**config.mk**
```make
export PLATFORM = asap7
export DESIGN_NAME = dsp48a1_mac_sequencer
export DESIGN_NICKNAME = d
export VERILOG_FILES = /design/src/rtl/dsp48a1_seq_pkg.sv /design/src/rtl/dsp48a1_valid_pipe.sv /design/src/rtl/dsp48a1_mac_sequencer.sv
export SDC_FILE = /design/constraint.sdc
export NUM_CORES = 1
export LEC_CHECK = 0
export ABC_AREA = 0
export ABC_CLOCK_PERIOD_IN_PS = 340
export BUFFER_PORTS_ARGS = -buffer_cell BUFx4_ASAP7_75t_R
export CORE_MARGIN = 1
export CORE_UTILIZATION = 49
export CORNER = TC
export DETAILED_ROUTE_END_ITERATION = 6
export GPL_ROUTABILITY_DRIVEN = 0
export PLACE_DENSITY = 0.82
export SYNTH_ARGS = -nofsm -noshare
export SYNTH_HDL_FRONTEND = slang
export SYNTH_SLANG_ARGS = --single-unit
```
**constraint.sdc**
```tcl
# times in ps, capacitances in fF
create_clock -name clk -period 340 [get_ports clk]
set_input_delay 17 -clock clk [delete_from_list [all_inputs] [get_ports clk]]
set_output_delay 17 -clock clk [all_outputs]
set_load 0.5 [all_outputs]
```
**src/rtl/dsp48a1_seq_pkg.sv**
```systemverilog
// Shared constants for the DSP48A1 MAC sequencer: FSM state encodings,
// slice OPMODE values and the supported slice pipeline depth range.
package dsp48a1_seq_pkg;

    typedef logic [2:0] seq_state_t;

    localparam seq_state_t ST_IDLE  = 3'd0;
    localparam seq_state_t ST_CLEAR = 3'd1;
    localparam seq_state_t ST_FEED  = 3'd2;
    localparam seq_state_t ST_DRAIN = 3'd3;
    localparam seq_state_t ST_DONE  = 3'd4;

    // X=M, Z=P, add
    localparam logic [7:0] OPM_IDLE = 8'h00;
    localparam logic [7:0] OPM_MACC = 8'h09;

    localparam int LAT_MIN = 2;
    localparam int LAT_MAX = 4;

endpackage

```
**src/rtl/dsp48a1_valid_pipe.sv**
```systemverilog
// Tag shift register that follows valid operands through the slice pipeline
// and produces the M and P stage clock enables plus an empty indication.
module dsp48a1_valid_pipe
    import dsp48a1_seq_pkg::*;
#(
    parameter int LAT = 3
) (
    input  logic clk,
    input  logic rst,
    input  logic i_clear,
    input  logic i_tag,
    output logic o_ce_m,
    output logic o_ce_p,
    output logic o_empty
);

    if (LAT < LAT_MIN || LAT > LAT_MAX) begin : g_bad_lat
        $error("dsp48a1_valid_pipe: LAT out of supported range");
    end

    // r_tag[0] marks valid data in the A/B regs; r_tag[LAT-2] feeds the P reg
    logic [LAT-2:0] r_tag;

    always_ff @(posedge clk or posedge rst) begin
        if (rst) begin
            r_tag <= '0;
        end else if (i_clear) begin
            r_tag <= '0;
        end else begin
            r_tag[0] <= i_tag;
            for (int i = 1; i <= LAT - 2; i++) begin
                r_tag[i] <= r_tag[i-1];
            end
        end
    end

    assign o_ce_m  = r_tag[0] & ~i_clear;
    assign o_ce_p  = r_tag[LAT-2] & ~i_clear;
    assign o_empty = ~|r_tag;

endmodule

```
**src/rtl/dsp48a1_mac_sequencer.sv**
```systemverilog
// Sequences one DSP48A1 slice through an N-term multiply-accumulate job.
// Optional abort input enabled by defining DSP_SEQ_ABORT_EN.
//
// state | meaning
// IDLE  | waiting for start; zero-length jobs answered here
// CLEAR | one cycle synchronous reset of the P register
// FEED  | accepting operand pairs until len handshakes are done
// DRAIN | waiting for the last product to land in P
// DONE  | result registered, result_valid high for one cycle
module dsp48a1_mac_sequencer
    import dsp48a1_seq_pkg::*;
#(
    parameter int A_W   = 18,
    parameter int B_W   = 18,
    parameter int P_W   = 48,
    parameter int LEN_W = 10,
    parameter int LAT   = 3
) (
    input  logic             clk,
    input  logic             rst,
`ifdef DSP_SEQ_ABORT_EN
    input  logic             abort,
`endif
    input  logic             start,
    input  logic [LEN_W-1:0] len,
    output logic             busy,
    input  logic             in_valid,
    output logic             in_ready,
    input  logic [A_W-1:0]   a_in,
    input  logic [B_W-1:0]   b_in,
    output logic [A_W-1:0]   dsp_a,
    output logic [B_W-1:0]   dsp_b,
    output logic             ce_ab,
    output logic             ce_m,
    output logic             ce_p,
    output logic             rst_p,
    output logic [7:0]       opmode,
    input  logic [P_W-1:0]   p_in,
    output logic [P_W-1:0]   result,
    output logic             result_valid
);

    seq_state_t       r_state;
    logic [LEN_W-1:0] r_len;
    logic [LEN_W-1:0] r_count;
    logic [P_W-1:0]   r_result;
    logic             r_result_valid;

    logic w_abort;
    logic w_hs;
    logic w_clear_st;
    logic w_tag_ce_m;
    logic w_tag_ce_p;
    logic w_pipe_empty;

`ifdef DSP_SEQ_ABORT_EN
    assign w_abort = abort & (r_state != ST_IDLE);
`else
    assign w_abort = 1'b0;
`endif

    assign busy       = (r_state != ST_IDLE);
    assign in_ready   = (r_state == ST_FEED) & ~w_abort;
    assign w_hs       = in_valid & in_ready;
    assign w_clear_st = (r_state == ST_CLEAR) & ~w_abort;

    assign dsp_a  = a_in;
    assign dsp_b  = b_in;
    assign ce_ab  = w_hs;
    assign ce_m   = w_tag_ce_m;
    assign ce_p   = w_tag_ce_p | w_clear_st;
    assign rst_p  = w_clear_st;
    assign opmode = busy ? OPM_MACC : OPM_IDLE;

    assign result       = r_result;
    assign result_valid = r_result_valid;

    dsp48a1_valid_pipe #(
        .LAT (LAT)
    ) u_valid_pipe (
        .clk     (clk),
        .rst     (rst),
        .i_clear (w_abort),
        .i_tag   (w_hs),
        .o_ce_m  (w_tag_ce_m),
        .o_ce_p  (w_tag_ce_p),
        .o_empty (w_pipe_empty)
    );

    always_ff @(posedge clk or posedge rst) begin
        if (rst) begin
            r_state        <= ST_IDLE;
            r_len          <= '0;
            r_count        <= '0;
            r_result       <= '0;
            r_result_valid <= 1'b0;
        end else begin
            r_result_valid <= 1'b0;
            if (w_abort) begin
                r_state <= ST_IDLE;
            end else begin
                case (r_state)
                    ST_IDLE: begin
                        if (start) begin
                            if (len != '0) begin
                                r_len   <= len;
                                r_count <= '0;
                                r_state <= ST_CLEAR;
                            end else begin
                                r_result       <= '0;
                                r_result_valid <= 1'b1;
                            end
                        end
                    end
                    ST_CLEAR: r_state <= ST_FEED;
                    ST_FEED: begin
                        if (w_hs) begin
                            r_count <= r_count + LEN_W'(1);
                            if (r_count + LEN_W'(1) == r_len) begin
                                r_state <= ST_DRAIN;
                            end
                        end
                    end
                    // P settles on the same cycle the tag pipe runs empty
                    ST_DRAIN: begin
                        if (w_pipe_empty) begin
                            r_result       <= p_in;
                            r_result_valid <= 1'b1;
                            r_state        <= ST_DONE;
                        end
                    end
                    ST_DONE: r_state <= ST_IDLE;
                    default: r_state <= ST_IDLE;
                endcase
            end
        end
    end

endmodule

```
**asap7_excerpts/config.mk**
```make
# From asap7/config.mk (excerpt)
# A value set with ?= is a default, which the design's own settings replace.
export DONT_USE_CELLS          = *x1p*_ASAP7* *xp*_ASAP7*
export DONT_USE_CELLS          += SDF* ICG*
export PLACE_DENSITY ?= 0.60
export MIN_ROUTING_LAYER       ?= M2
export MIN_CLK_ROUTING_LAYER   ?= M4
export MAX_ROUTING_LAYER       ?= M7
```
**asap7_excerpts/tech.lef**
```lef
# From asap7/lef/asap7_tech_1x_201209.lef (excerpt)
LAYER M1
  TYPE ROUTING ;
  DIRECTION VERTICAL ;
  PITCH 0.036 ;
  WIDTH 0.018 ;
END M1
LAYER M2
  TYPE ROUTING ;
  DIRECTION HORIZONTAL ;
  WIDTH 0.018 ;
  PITCH 0.045 0.036 ;
END M2
LAYER M3
  TYPE ROUTING ;
  DIRECTION VERTICAL ;
  PITCH 0.036 ;
  WIDTH 0.018 ;
END M3
LAYER M4
  TYPE ROUTING ;
  DIRECTION HORIZONTAL ;
  PITCH 0.048 ;
  WIDTH 0.024 ;
END M4
LAYER M5
  TYPE ROUTING ;
  DIRECTION VERTICAL ;
  PITCH 0.048 ;
  WIDTH 0.024 ;
END M5
LAYER M6
  TYPE ROUTING ;
  DIRECTION HORIZONTAL ;
  PITCH 0.064 ;
  WIDTH 0.032 ;
END M6
LAYER M7
  TYPE ROUTING ;
  DIRECTION VERTICAL ;
  PITCH 0.064 ;
  WIDTH 0.032 ;
  TYPE ROUTING ;
  DIRECTION VERTICAL ;
END M7
# From asap7/lef/asap7sc7p5t_28_R_1x_220121a.lef (excerpt)
SITE asap7sc7p5t
  CLASS CORE ;
  SIZE 0.054 BY 0.270 ;
END asap7sc7p5t
```
**asap7_excerpts/setRC.tcl**
```tcl
# From asap7/setRC.tcl (excerpt)
# kohm/um and fF/um, for estimates until the routed wires are extracted.
set_layer_rc -layer M2 -resistance 4.62311E-02 -capacitance 1.84542E-01
set_layer_rc -layer M3 -resistance 3.63251E-02 -capacitance 1.53955E-01
set_layer_rc -layer M4 -resistance 2.03083E-02 -capacitance 1.89434E-01
set_layer_rc -layer M5 -resistance 1.93005E-02 -capacitance 1.71593E-01
set_layer_rc -layer M6 -resistance 1.18619E-02 -capacitance 1.76146E-01
set_layer_rc -layer M7 -resistance 1.25311E-02 -capacitance 1.47030E-01
set_wire_rc -signal -resistance 3.23151E-02 -capacitance 1.73323E-01
set_wire_rc -clock -resistance 5.13971E-02 -capacitance 1.44549E-01
```
**asap7_excerpts/cells.lib**
```liberty
/* An excerpt, not the whole library; the values are those that the flow read. Cells: for some kinds
   of gate, the type with the most total area after synthesis (run 1). It also covers part of the
   worst setup path after synthesis (run 1). Some of that path's arcs have their delay table, in
   full. Where several tables fit an arc's edges, the slowest sets its delay; tables that set no
   delay on this path are left out. The other tables are samples, cut to their first index points.
   Units and nominal conditions, the same in each file, are given once. Other cells, attributes and
   tables are omitted. */
/* asap7/lib/NLDM/asap7sc7p5t_AO_RVT_TT_nldm_211120.lib.gz */
library (asap7sc7p5t_AO_RVT_TT_nldm_211120) {
  delay_model : table_lookup;
  capacitive_load_unit (1,ff);
  leakage_power_unit : "1pW";
  time_unit : "1ps";
  voltage_unit : "1V";
  nom_temperature : 25;
  nom_voltage : 0.7;
  operating_conditions (PVT_0P7V_25C) {
    process : 1;
    temperature : 25;
    voltage : 0.7;
  }
  cell (AO22x1_ASAP7_75t_R) {
    area : 0.13122;
    leakage_power () {
      value : 109.675;
    }
    pin (Y) {
      direction : output;
      function : "(A1 * A2) + (B1 * B2)";
      max_capacitance : 46.08;
    }
    pin (A1) {
      direction : input;
      capacitance : 0.373286;
    }
    pin (A2) {
      direction : input;
      capacitance : 0.408576;
    }
    pin (B1) {
      direction : input;
      capacitance : 0.396932;
    }
    pin (B2) {
      direction : input;
      capacitance : 0.423442;
    }
  }
}
/* asap7/lib/NLDM/asap7sc7p5t_INVBUF_RVT_TT_nldm_220122.lib.gz */
library (asap7sc7p5t_INVBUF_RVT_TT_nldm_211120) {
  lu_table_template (delay_template_7x7_x1) {
    variable_1 : input_net_transition;
    variable_2 : total_output_net_capacitance;
  }
  cell (BUFx2_ASAP7_75t_R) {
    area : 0.0729;
    leakage_power () {
      value : 136.426;
    }
    pin (Y) {
      direction : output;
      function : "A";
      max_capacitance : 92.16;
    }
    pin (A) {
      direction : input;
      capacitance : 0.534279;
    }
  }
  cell (BUFx3_ASAP7_75t_R) {
    area : 0.08748;
    pin (Y) {
      direction : output;
      function : "A";
      max_capacitance : 92.16;
      timing () {
        related_pin : "A";
        timing_sense : positive_unate;
        timing_type : combinational;
        cell_fall (delay_template_7x7_x1) {
          index_1 ("5, 10, 20, 40, 80, 160, 320");
          index_2 ("1.44, 2.88, 5.76, 11.52, 23.04, 46.08, 92.16");
          values ( \
            "16.6395, 18.8667, 22.6254, 29.2754, 41.9648, 67.0208, 116.975", \
            "18.3329, 20.5664, 24.3236, 30.9962, 43.6936, 68.7655, 118.733", \
            "22.0225, 24.2364, 27.9728, 34.4761, 47.1618, 72.2073, 122.171", \
            "28.2286, 30.5576, 34.4179, 41.1153, 53.6814, 78.6843, 128.637", \
            "36.802, 39.3076, 43.3931, 50.3196, 63.009, 88.0221, 137.98", \
            "48.5232, 51.374, 55.7983, 62.9923, 75.8811, 100.929, 150.946", \
            "64.3952, 67.6884, 72.6856, 80.5673, 93.6845, 118.575, 168.232" \
          );
        }
      }
    }
    pin (A) {
      direction : input;
      capacitance : 0.62959;
    }
  }
}
/* asap7/lib/NLDM/asap7sc7p5t_OA_RVT_TT_nldm_211120.lib.gz */
library (asap7sc7p5t_OA_RVT_TT_nldm_211120) {
  lu_table_template (delay_template_7x7_x1) {
    variable_1 : input_net_transition;
    variable_2 : total_output_net_capacitance;
  }
  cell (OA222x2_ASAP7_75t_R) {
    area : 0.17496;
    pin (Y) {
      direction : output;
      function : "(A1 * B1 * C1) + (A1 * B1 * C2) + (A1 * B2 * C1) + (A1 * B2 * C2) + (A2 * B1 * C1) + (A2 * B1 * C2) + (A2 * B2 * C1) + (A2 * B2 * C2)";
      max_capacitance : 92.16;
      timing () {
        related_pin : "A2";
        timing_sense : positive_unate;
        timing_type : combinational;
        when : "(!A1 * !B1 * B2 * !C1 * C2)";
        cell_rise (delay_template_7x7_x1) {
          index_1 ("5, 10, 20, 40, 80, 160, 320");
          index_2 ("1.44, 2.88, 5.76, 11.52, 23.04, 46.08, 92.16");
          values ( \
            "32.847, 37.3076, 44.5777, 57.1818, 80.6227, 126.489, 217.793", \
            "34.2336, 38.6756, 45.9451, 58.5691, 82.0042, 127.869, 219.173", \
            "37.0901, 41.5429, 48.7994, 61.4241, 84.8649, 130.729, 222.04", \
            "43.4477, 47.8756, 55.0911, 67.702, 91.1519, 137.025, 228.331", \
            "53.6303, 58.1827, 65.5045, 78.1485, 101.672, 147.551, 238.86", \
            "67.8969, 72.5912, 80.0293, 92.7282, 116.321, 162.424, 253.785", \
            "86.4844, 91.7162, 99.5339, 112.365, 136.1, 182.093, 273.969" \
          );
        }
      }
    }
    pin (A1) {
      direction : input;
      capacitance : 0.589071;
    }
    pin (A2) {
      direction : input;
      capacitance : 0.54543;
    }
    pin (B1) {
      direction : input;
      capacitance : 0.544597;
    }
    pin (B2) {
      direction : input;
      capacitance : 0.498912;
    }
    pin (C1) {
      direction : input;
      capacitance : 0.548482;
    }
    pin (C2) {
      direction : input;
      capacitance : 0.515187;
    }
  }
}
/* asap7/lib/NLDM/asap7sc7p5t_SEQ_RVT_TT_nldm_220123.lib */
library (asap7sc7p5t_SEQ_RVT_TT_nldm_220123) {
  power_lut_template (passive_power_template_7x1) {
    variable_1 : input_transition_time;
  }
  cell (DFFASRHQNx1_ASAP7_75t_R) {
    area : 0.37908;
    leakage_power () {
      value : 288.555;
    }
    pin (QN) {
      direction : output;
      function : "IQN";
      max_capacitance : 46.08;
    }
    pin (CLK) {
      direction : input;
      capacitance : 0.462899;
      internal_power () {
        when : "(!D * !RESETN * !SETN * !QN)";
        rise_power (passive_power_template_7x1) {
          index_1 ("5, 10, 20");
          values ( \
            "0.267014, 0.264108, 0.259228" \
          );
        }
      }
    }
    pin (D) {
      direction : input;
      capacitance : 0.561679;
    }
    pin (RESETN) {
      direction : input;
      capacitance : 0.73979;
    }
    pin (SETN) {
      direction : input;
      capacitance : 1.07945;
    }
    ff (IQN,IQNN) {
      clear : "!SETN";
      clocked_on : "CLK";
      next_state : "!D";
      preset : "!RESETN";
    }
  }
}
```
; Cells and area after synthesis (run 1), for the excerpt's cell types
[synth_cell_usage]
columns = cell_type, count, area_um2
row1 = DFFASRHQNx1, 74, 28.052
row2 = AO22x1, 39, 5.118
row3 = BUFx2, 53, 3.864
row4 = BUFx3, 3, 0.262
row5 = OA222x2, 1, 0.175
row6 = other types (31), 192, 17.540
row7 = total, 362, 55.010

; Worst setup path after synthesis (run 1), arc by arc
; Ideal clock, no wire load.
[synth_path_start]
kind = reg-to-reg
launch_clock_arrival_ps = 0.0
[synth_path_arcs]
columns = cell_type, arc, edges, input_transition_ps, output_load_fF, arc_delay_ps
row1 = DFFASRHQNx1, CLK->QN, rise->fall, 0.0, 4.69, 73.9
row2 = OR5x1, D->Y, fall->fall, 49.7, 0.63, 52.1
row3 = BUFx3, A->Y, fall->fall, 15.7, 5.42, 26.0
row4 = NOR3x1, B->Y, fall->rise, 16.8, 0.54, 13.6
row5 = OA222x2, A2->Y, rise->rise, 13.8, 0.47, 32.3
row6 = AND5x1, C->Y, rise->rise, 11.4, 0.55, 39.1
row7 = OA21x2, A1->Y, rise->rise, 16.1, 0.56, 22.4
[synth_path_end]
arrival_time_ps = 259.5
required_time_ps = 321.1
setup_slack_ps = 61.6

==> metrics.cfg, run 1 <==
[cts]
htree_num_levels=3
clk_pin_slew_ps=42
cts_tree=built
cts_resized=0
clock-sinks=74
clk_latency_ps=68
clk_path_buf_depth=2
cts_inserted_buffers=9
clock-root-buffer=BUFx2

[global_routing]
grt.total_usage_pct=10.32
grt_max_degree=50
grt_overflow=0
grt_pass1_vias=4366
grt_pass1_wl_um=2119

[drt]
drtPass1Iterations=4
vias_per_cell=6.148
wire_per_inst_um=1.907
drcViolationCount=0
ant_nets=0
routed_wl_um=1461
drt_first_iter_violations=100
vias=4709

[timing]
rsz0062_at_grt=no
min_period_ps=317.8
max_slew_margin_pct=55.68
clock_skew_ps=6.535
setup_violations=0
fin_tns_setup_ps=0
hold_viol=0
fmax_mhz=3147
finalCritPeriodShare_pct=93.46
slew_viol_final=0
tightest_slew_ps=141.8

[critical_path]
path_cells=AND3x1 > NAND2x2 > INVx4 > BUFx4
startpoint_type=flop
cp.arrival_ps=301
cp-end-kind=output port
crit_path_max_incr_delay_ps=96
critical_path_class=reg2out
required_ps=323
slowest_stage=DFFASRHQNx1
worstPathMaxFanout=15

[power_and_ir_drop]
ir_drop_mv=8.567
p_leak_nw=57.52
power_density_nw_per_um2=17020

[yosys]
synth-seq-area-share_pct=50.99
synth_top_cell_area_share_pct=50.99
netlist_area_um2=55.01
ys_seq_elements=74
synth-async-reset-ratio_pct=100.0
syn_inst=362
yosys_most_used_dff=DFFASRHQNx1
synth_cell_types=36
yosysTopAreaCell=DFFASRHQNx1
synth_area_leaders=DFFASRHQNx1, AO22x1, BUFx2
synth.avg_cell_area_um2=0.1520
ys_warn_count=1
synth.most_common_cell=DFFASRHQNx1
synth_top_cells_by_count=DFFASRHQNx1, INVx1, BUFx2

[status]
status=completed

[job]
maxCapViolations=0

[placement]
dpl.hpwl_um=871.6
port_buffers=118
post-place-cells=577

[worst_hold_path]
hold_class=in2reg

[floorplanning]
core_area_um2=108.0
ios=197
initial_core_util_pct=50.92
dieArea_um2=158.6
die_y_um=12.60
die_w_um=12.60
rows=38

[finish]
areaGrowthSynthToFinish_pct=50.12
final_nets=783
final_cell_count_no_fill=766
fillCellCount=430
layout-drive-gt1-share_pct=53.77
n_antenna_cell=0

## metal layers
layer | up-vias | wire (µm) | GRT usage, %
M1 | 1715 | - | -
M2 | 2477 | 445 | 20.54
M3 | 367 | 754 | 21.61
M4 | 142 | 151 | 3.526
M5 | 8 | 107 | 4.835
M6 | 0 | 2 | 0.1949
M7 | - | 0 | 0
## final timing paths
kind,from,slack (ps),depth (start not counted),endpoint
min in group asynchronous,rst,13,4,r_count[1]
worst min-delay path,len[8],6,4,r_len[8]
worst min register to register,u_valid_pipe.r_tag[0],57,1,u_valid_pipe.r_tag[1]
worst max-delay path,r_state[0],22,4,ce_ab
max in group asynchronous,rst,223,5,result[10]
worst max register to register,r_state[0],24,7,result[45]
## critical path: cells and delay by family (launching register included)
| kind | cells | cell delay (ps) |
|---|---|---|
| AND/OR/NAND/NOR | 2 | 75 |
| flip-flops | 1 | 96 |
| buffers and inverters | 2 | 58 |
## placed cells by master (no fill, tap or decap), types with 3 or more instances in the layout
cell type    instances
AND3x1               3
AO21x1              12
AO22x1              39
AO22x2              10
BUFx2              181
BUFx3                4
BUFx4              118
BUFx6f               4
DFFASRHQNx1         74
INVx1               62
NAND2x1             10
NOR2x1               5
NOR3x1               3
OA21x2              21
OAI21x1              8
OR2x2                7
OR3x1                6
OR4x1                6
TIEHIx1             74
TIELOx1              6
XNOR2x2              9
XOR2x2               3
## logic make-up (layout without fill, tap and decap cells)
kind of cell    after synthesis  after routing  share of synthesized area [%]
simple gates                 50             50                          9.462
flops                        74             74                          50.99
compound gates               95             95                          20.89
buf+inv                     128            378                          14.68
other cells                   2             80                         0.1590
xor+xnor                     13             13                          3.817
## cell type report
| class | instances | area, µm² | area share (%) |
|---|---|---|---|
| clock buffer | 10 | 0.8311 | 1.006 |
| tie | 80 | 3.499 | 4.237 |
| sequential | 74 | 28.05 | 33.97 |
| clock inverter | 6 | 0.8165 | 0.9887 |
| inverter | 64 | 2.858 | 3.460 |
| multi-input combinational | 158 | 18.79 | 22.76 |
| tap | 76 | 2.216 | 2.684 |
| timing repair buffer | 298 | 25.52 | 30.90 |
## state kept, by name, summed over array words and instances, names as in the netlist
name and count:
result 48, r_count 10, r_len 10, r_state 3
u_valid_pipe.r_tag 2, result_valid 1
## timing repair
item / CTS / global route
endpoints found under the hold margin: 87 / 74
setup buffers: 0 / 1
hold buffers: 120 / 52
setup endpoints to repair: 0 / 1
## where the power goes
| group | total [mW] | leakage [nW] | switching (mW) | internal (mW) |
|---|---|---|---|---|
| clock | 0.152 | 1.59 | 0.104 | 0.0476 |
| sequential | 0.504 | 12.6 | 0.0773 | 0.427 |
| combinational | 0.750 | 43.3 | 0.301 | 0.449 |
| total | 1.41 | 57.5 | 0.482 | 0.924 |
## metrics by stage
| stage | total power, mW | util (%) | cell area (µm²) | worst slack (ps) | hold WS (ps) |
|---|---|---|---|---|---|
| 2_1_floorplan | 0.9631 | - | 58.42 | 61.58 | 23.38 |
| 3_3_place_gp | 1.166 | 63.17 | 68.25 | 48.31 | 34.01 |
| 3_5_place_dp | 1.176 | 63.17 | 68.25 | 38.02 | 34.01 |
| 4_1_cts | 1.370 | 72.79 | 78.64 | 10.81 | -29.13 |
| 5_1_grt | 1.455 | 76.44 | 82.58 | 9.191 | 0.6170 |
| 6_report | 1.406 | 76.44 | 82.58 | 22.24 | 6.122 |
Note: power is estimated with default switching activity, not from simulation.
==> run 2: changes to the inputs <==
- CORE_ASPECT_RATIO: not set -> 1.4
- SYNTH_HIERARCHICAL: not set -> 1
- SYNTH_MINIMUM_KEEP_SIZE: not set -> 0
==> run 2 against run 1 <==
Against the previous run:
- sequential share of layout area grew 1.2 points
- first-iteration DRC count grew 59%
- via count up 0.96%
- flip-flop and latch count stayed put
- global-route usage rose by 0.38 points
- count of clock-buffer cells in the layout grew 1
- largest power group unchanged
- critical path depth rose by 2
- sequential power down 5.8%
- clock skew fell by 2.4 ps
- core utilization down 4.4 points
- non-clock buffer count is 47 lower
==> metrics.cfg, run 2 <==
[cts]
clk_latency_ps=64  ; -4 ps
clk_path_buf_depth=2  ; unchanged
cts_inserted_buffers=9  ; unchanged
clock-root-buffer=BUFx4
clk_pin_slew_ps=25  ; -17 ps
cts_tree=built
htree_num_levels=3  ; unchanged
clock-sinks=74  ; unchanged

[critical_path]
required_ps=323  ; about the same
rrSetupSlack_ps=33  ; +9 ps
cp-end-kind=output port
critical_path_class=reg2out
startpoint_type=flop
cp.arrival_ps=308  ; +7 ps
worstPathMaxFanout=14  ; -1

[worst_hold_path]
hold_class=in2async

[timing]
fmax_mhz=3077  ; -2.2%
finalCritPeriodShare_pct=95.57  ; +2.1 points
hold_viol=0  ; unchanged
hold_ws_ps=5.802  ; -0.3204 ps
rsz0062_at_grt=no
clock_skew_ps=4.162  ; -2.373 ps
slew_viol_final=0  ; unchanged
min_period_ps=324.9  ; +7.184 ps
tightest_slew_ps=168.8  ; +26.97 ps
setup_violations=0  ; unchanged
worst_slack_ps=15.05  ; -7.184 ps
fin_tns_setup_ps=0  ; unchanged
max_slew_margin_pct=47.25  ; -8.4 points

[yosys]
synth-seq-area-share_pct=50.87  ; -0.12 points
ys_seq_elements=74  ; unchanged
synth.avg_cell_area_um2=0.1444  ; -5.0%
yosys_most_used_dff=DFFASRHQNx1
synth_area_leaders=DFFASRHQNx1, AO32x1, BUFx2
synth_cell_types=39  ; +8.3%
syn_inst=382  ; +5.5%
ys_warn_count=33  ; +32
yosysTopAreaCell=DFFASRHQNx1
synth_top_cells_by_count=DFFASRHQNx1, INVx1, BUFx2
netlist_area_um2=55.14  ; +0.24%
synth-async-reset-ratio_pct=100.0  ; unchanged
synth.most_common_cell=DFFASRHQNx1
synth_top_cell_area_share_pct=50.87  ; -0.12 points

[drt]
drtPass1Iterations=4  ; unchanged
wire_per_inst_um=1.832  ; -3.9%
wl_m4_um=149  ; -1.3%
wl_m2_um=445  ; unchanged
drcViolationCount=0  ; unchanged
vias=4754  ; +0.96%
vias_per_cell=6.330  ; +3.0%
routed_wl_um=1376  ; -5.8%
dr_wl_m3_um=720  ; -4.5%
top_layer_used=M6
drt_first_iter_violations=159  ; +59%
ant_nets=0  ; unchanged

[global_routing]
grt.total_usage_pct=10.70  ; +0.38 points
grt_max_degree=51  ; +2.0%
grt_pass1_vias=4566  ; +4.6%
grt_overflow=0  ; unchanged
grt_pass1_wl_um=2213  ; +4.4%

[power_and_ir_drop]
p_sw_mw=0.4583  ; -4.9%
p_leak_nw=56.87  ; -1.1%
internal_power_mw=0.8841  ; -4.3%
power_frac_seq_pct=35.4  ; -0.5 points
power_density_nw_per_um2=16850  ; -1.0%
pwr-share-clk_pct=12.4  ; +1.6 points
power_frac_comb_pct=52.1  ; -1.2 points
ir_drop_mv=4.313  ; -50%
switching_share_pct=34.14  ; -0.16 points

[floorplanning]
rows=46  ; +21%
core_area_um2=110.7  ; +2.4%
dieArea_um2=159.6  ; +0.58%
ios=197  ; unchanged
die_w_um=10.97  ; -13%
initial_core_util_pct=49.83  ; -1.1 points
die_y_um=14.55  ; +16%

[finish]
largest_register_ffs=48  ; unchanged
final_cell_count_no_fill=751  ; -2.0%
final_nets=752  ; -4.0%
areaGrowthSynthToFinish_pct=44.47
fillCellCount=471  ; +9.5%
layout-drive-gt1-share_pct=47.95  ; -5.8 points
n_antenna_cell=0  ; unchanged
final_cell_mix=BUFx4, BUFx2, DFFASRHQNx1, TIEHIx1, INVx1
finish.utilization_pct=71.99  ; -4.4 points
layout_commonest_cell=BUFx4

[placement]
post-place-cells=613  ; +6.2%
pre_cts_ws_ps=37.66  ; -0.3542 ps
port_buffers=118  ; unchanged
dpl.hpwl_um=889.9  ; +2.1%

[status]
status=completed

[job]
maxCapViolations=0  ; unchanged

-- run 2: changes by cell type in the layout (fill, tap and decap cells not counted), sizes merged, moves of 4 or more --
| cell | previous run | this run |
|---|---|---|
| AND2 | 1 | 6 |
| AO32 | 1 | 49 |
| BUF | 308 | 262 |
| AO22 | 49 | 1 |
| AO21 | 12 | 17 |
| OA21 | 21 | 17 |
| INV | 69 | 73 |
-- run 2: timing repair --
| action | in CTS | in global routing |
|---|---|---|
| endpoints found under the setup margin | 1 | 1 |
| resized for setup | 0 | 1 |
| setup buffers | 1 | 2 |
| hold buffers | 119 | 0 |
| endpoints found under the hold margin | 80 | 0 |
-- run 2: layout make-up --
class | count | area (µm²) | area share, %
sequential | 74 | 28.05 | 35.21
timing repair buffer | 251 | 22.09 | 27.73
multi-input combinational | 167 | 18.56 | 23.30
tie | 83 | 3.630 | 4.557
inverter | 68 | 3.003 | 3.770
tap | 92 | 2.683 | 3.367
clock buffer | 11 | 1.196 | 1.501
clock inverter | 5 | 0.4520 | 0.5674
-- run 2: cells by family after synthesis --
kind of cell               count (synthesis)  share of synthesized area (%)
buffers and inverters                    138                          15.23
other                                      3                         0.2380
adders and majority gates                  1                         0.2380
xor gates and xnor gates                  10                          2.935
DFF                                       74                          50.87
and+or+nand+nor                           57                          10.18
AOI/OAI and AO/OA                         99                          20.31
-- run 2: worst paths after layout --
kind                                  startpoint               endpoint  cells past startpoint
min                                          rst  u_valid_pipe/r_tag[0]                      5
max in group asynchronous                    rst             result[14]                      4
min in group clk                        in_valid             r_count[6]                      4
max                                   r_state[1]                  ce_ab                      6
min reg2reg                u_valid_pipe/r_tag[0]  u_valid_pipe/r_tag[1]                      1
max reg2reg                           r_count[3]             r_state[0]                      5
-- run 2: worst max-delay path: stages (launching register included) --
cell         delay (ps)
DFFASRHQNx1          66
INVx1                24
AND3x1               38
NAND2x2              25
INVx1                24
BUFx4f               32
BUFx4                30
-- run 2: power groups by stage --
stage	registers, mW	logic (mW)	clock network [mW]
after CTS	0.475	0.690	0.168
after global placement	0.483	0.649	0
after detailed placement	0.485	0.660	0
after global routing	0.482	0.732	0.176
after floorplan	0.468	0.469	0
final	0.475	0.700	0.167
-- run 2: layer usage --
layer / vias up / GRT usage (%)
M7: - / 0
M6: 0 / 0.5677
M5: 24 / 3.633
M4: 111 / 2.978
M3: 374 / 23.05
M2: 2522 / 21.94
M1: 1723 / -
-- run 2: metrics by stage --
stage	power, mW	area [µm²]
after floorplan	0.9372	58.64
after global placement	1.131	69.05
after detailed placement	1.144	69.05
after CTS	1.333	79.46
after global routing	1.389	79.67
final	1.342	79.67
==> run 3: changes to the inputs <==
--- a/config.mk
+++ b/config.mk
@@ -9,10 +9,10 @@
 export ABC_CLOCK_PERIOD_IN_PS = 340
-export BUFFER_PORTS_ARGS = -buffer_cell BUFx4_ASAP7_75t_R
 export CORE_ASPECT_RATIO = 1.4
 export CORE_MARGIN = 1
-export CORE_UTILIZATION = 49
+export CORE_UTILIZATION = 50
 export CORNER = TC
 export DETAILED_ROUTE_END_ITERATION = 6
+export DONT_BUFFER_PORTS = 1
 export GPL_ROUTABILITY_DRIVEN = 0
-export PLACE_DENSITY = 0.82
+export PLACE_DENSITY = 0.68
 export SYNTH_ARGS = -nofsm -noshare
==> constraint.sdc (replaced) <==
# times in ps, capacitances in fF
create_clock -name clk -period 340 [get_ports clk]
set_input_delay 68 -clock clk [delete_from_list [all_inputs] [get_ports clk]]
set_output_delay 68 -clock clk [all_outputs]
set_load 0.5 [all_outputs]
==> run 3 against run 2 <==
Against the previous run:
- clock power about the same
- die area decreased by 1.7%
- sequential power decreased by 0.8%
- non-clock buffer count decreased by 233
- worst setup slack improved by 12 ps
- first-iteration DRC count decreased by 31%
- count of clock-buffer cells in the layout increased by 2
- combinational power decreased by 28%
- final cell count decreased by 31%
- clock skew decreased by 0.26 ps
- global-route usage decreased by 2.4 points
- fmax increased by 3.8%
==> metrics.cfg, run 3 (synthesized netlist as in run 2, its figures left out) <==
[power_and_ir_drop]
p_leak_nw=34.36  ; -40%
ir_drop_mv=4.779  ; +11%
power_density_nw_per_um2=19270  ; +14%
finalPower_mw=1.144  ; -15%

[cts]
clk_latency_ps=63  ; about the same
clk_pin_slew_ps=23  ; -2 ps
clock-root-buffer=BUFx4
htree_num_levels=3  ; unchanged
clock-sinks=74  ; unchanged
cts_inserted_buffers=9  ; unchanged
clk_path_buf_depth=2  ; unchanged
cts_tree=built

[timing]
min_period_ps=313.0  ; -11.96 ps
clock_skew_ps=3.902  ; -0.2600 ps
finalCritPeriodShare_pct=92.06  ; -3.5 points
fmax_mhz=3195  ; +3.8%
rsz0062_at_grt=no
hold_viol=0  ; unchanged
tightest_slew_ps=151.0  ; -17.81 ps
fin_tns_setup_ps=0  ; unchanged
max_slew_margin_pct=52.82  ; +5.6 points
slew_viol_final=0  ; unchanged
setup_violations=0  ; unchanged

[critical_path]
r2r_start=r_state[1]
critPathBufInv=3  ; -1
rrSetupSlack_ps=40  ; +7 ps
reg2reg_to=result[30]
cp.arrival_ps=245  ; -63 ps
crit_path_max_incr_delay_ps=70  ; +4 ps
critical_path_class=reg2out
worstPathMaxFanout=14  ; unchanged
cp-startpoint=r_state[1]
cp_num_cells=5  ; -1
required_ps=272  ; -51 ps
startpoint_type=flop
crit_top_cell=INVx2
path_cells=INVx2 > AND3x1 > NAND2x2 > INVx2 > BUFx4f
crit_family=flip-flops
slowest_stage=DFFASRHQNx1
cp-end-kind=output port
r2r.worst_path.cells=7  ; +2

[job]
maxCapViolations=0  ; unchanged

[drt]
wire_per_inst_um=2.081  ; +14%
routed_wl_um=1074  ; -22%
vias=3598  ; -24%
vias_per_cell=6.973  ; +10%
drcViolationCount=0  ; unchanged
drt_first_iter_violations=110  ; -31%
drtPass1Iterations=4  ; unchanged
ant_nets=0  ; unchanged

[global_routing]
grt.total_usage_pct=8.303  ; -2.4 points
grt_pass1_vias=3327  ; -27%
grt_max_degree=51  ; unchanged
grt_pass1_wl_um=1671  ; -24%
grt_overflow=0  ; unchanged

[placement]
post-place-cells=494  ; -19%
dpl.hpwl_um=804.5  ; -9.6%
port_buffers=0  ; -100%
placed_area_um2=57.04  ; -17%

[floorplanning]
core_area_um2=106.9  ; -3.4%
initial_core_util_pct=51.56  ; +1.7 points
dieArea_um2=156.9  ; -1.7%
die_w_um=10.88  ; -0.82%
die_y_um=14.43  ; -0.87%
rows=45  ; -2.2%
ios=197  ; unchanged

[finish]
final_cell_mix=DFFASRHQNx1, TIEHIx1, INVx1
final_cell_count_no_fill=516  ; -31%
areaGrowthSynthToFinish_pct=7.641
final_area_um2=59.36  ; -25%
layout-drive-gt1-share_pct=19.95  ; -28 points
n_antenna_cell=0  ; unchanged
final_nets=519  ; -31%
largest_register_ffs=48  ; unchanged

[worst_hold_path]
hold_class=in2reg
min_path_cells=1
hold_start=len[7]
min_to=r_len[7]

[status]
status=completed

[run 3: timing repair]
item | 4_1_cts | 5_1_grt
pin swaps | 1 | 1
endpoints found under the hold margin | 2 | 0
setup endpoints to repair | 1 | 1
hold buffers | 2 | 0
gates resized for setup | 2 | 1
setup buffers | 3 | 1
cloned | 0 | 0
[run 3: final cells by class]
cell class	count	area, µm²
Clock buffer	13	1.443
Fill cell	543	47.59
Timing Repair Buffer	18	1.750
Sequential cell	74	28.05
Clock inverter	3	0.2624
Multi-Input combinational cell	167	18.56
Tap cell	90	2.624
Inverter	68	3.033
Tie cell	83	3.630
[run 3: power breakdown]
group | leakage, nW | switching (mW) | internal, mW
sequential | 12.3 | 0.0637 | 0.408
clock | 2.06 | 0.0892 | 0.0797
combinational | 20.0 | 0.253 | 0.251
total | 34.4 | 0.406 | 0.738
[run 3: worst max path at each step]
stage | endpoint
after floorplan | r_len[7]
after global placement | ce_ab
after detailed placement | r_count[5]
after CTS | ce_ab
after global routing | ce_ab
final | ce_ab
[run 3: worst register-to-register path: cells and delay by family (launching register included)]
| kind | cells | stage delay, ps |
|---|---|---|
| AO/OA/AOI/OAI | 2 | 77 |
| AND/OR/NAND/NOR | 3 | 74 |
| flip-flops | 1 | 70 |
| buffers and inverters | 2 | 61 |
[run 3: per-layer routing]
| metal | routed length, µm | vias up | global-route usage [%] |
|---|---|---|---|
| M4 | 149 | 122 | 3.946 |
| M2 | 306 | 1916 | 15.64 |
| M1 | - | 1257 | - |
| M7 | 0 | - | 0 |
| M5 | 87 | 18 | 4.225 |
| M3 | 526 | 285 | 16.82 |
| M6 | 4 | 0 | 0.4085 |
[run 3: stage by stage]
| step | hold WS [ps] | utilization [%] | setup slack [ps] |
|---|---|---|---|
| finish | 7.945 | 55.50 | 27.01 |
| CTS | 6.243 | 55.41 | 1.164 |
| floorplan | 51.96 | - | 45.95 |
| global route | 1.933 | 55.50 | 18.02 |
| global placement | 52.39 | 53.33 | 38.75 |
| detailed placement | 52.87 | 53.33 | 35.57 |
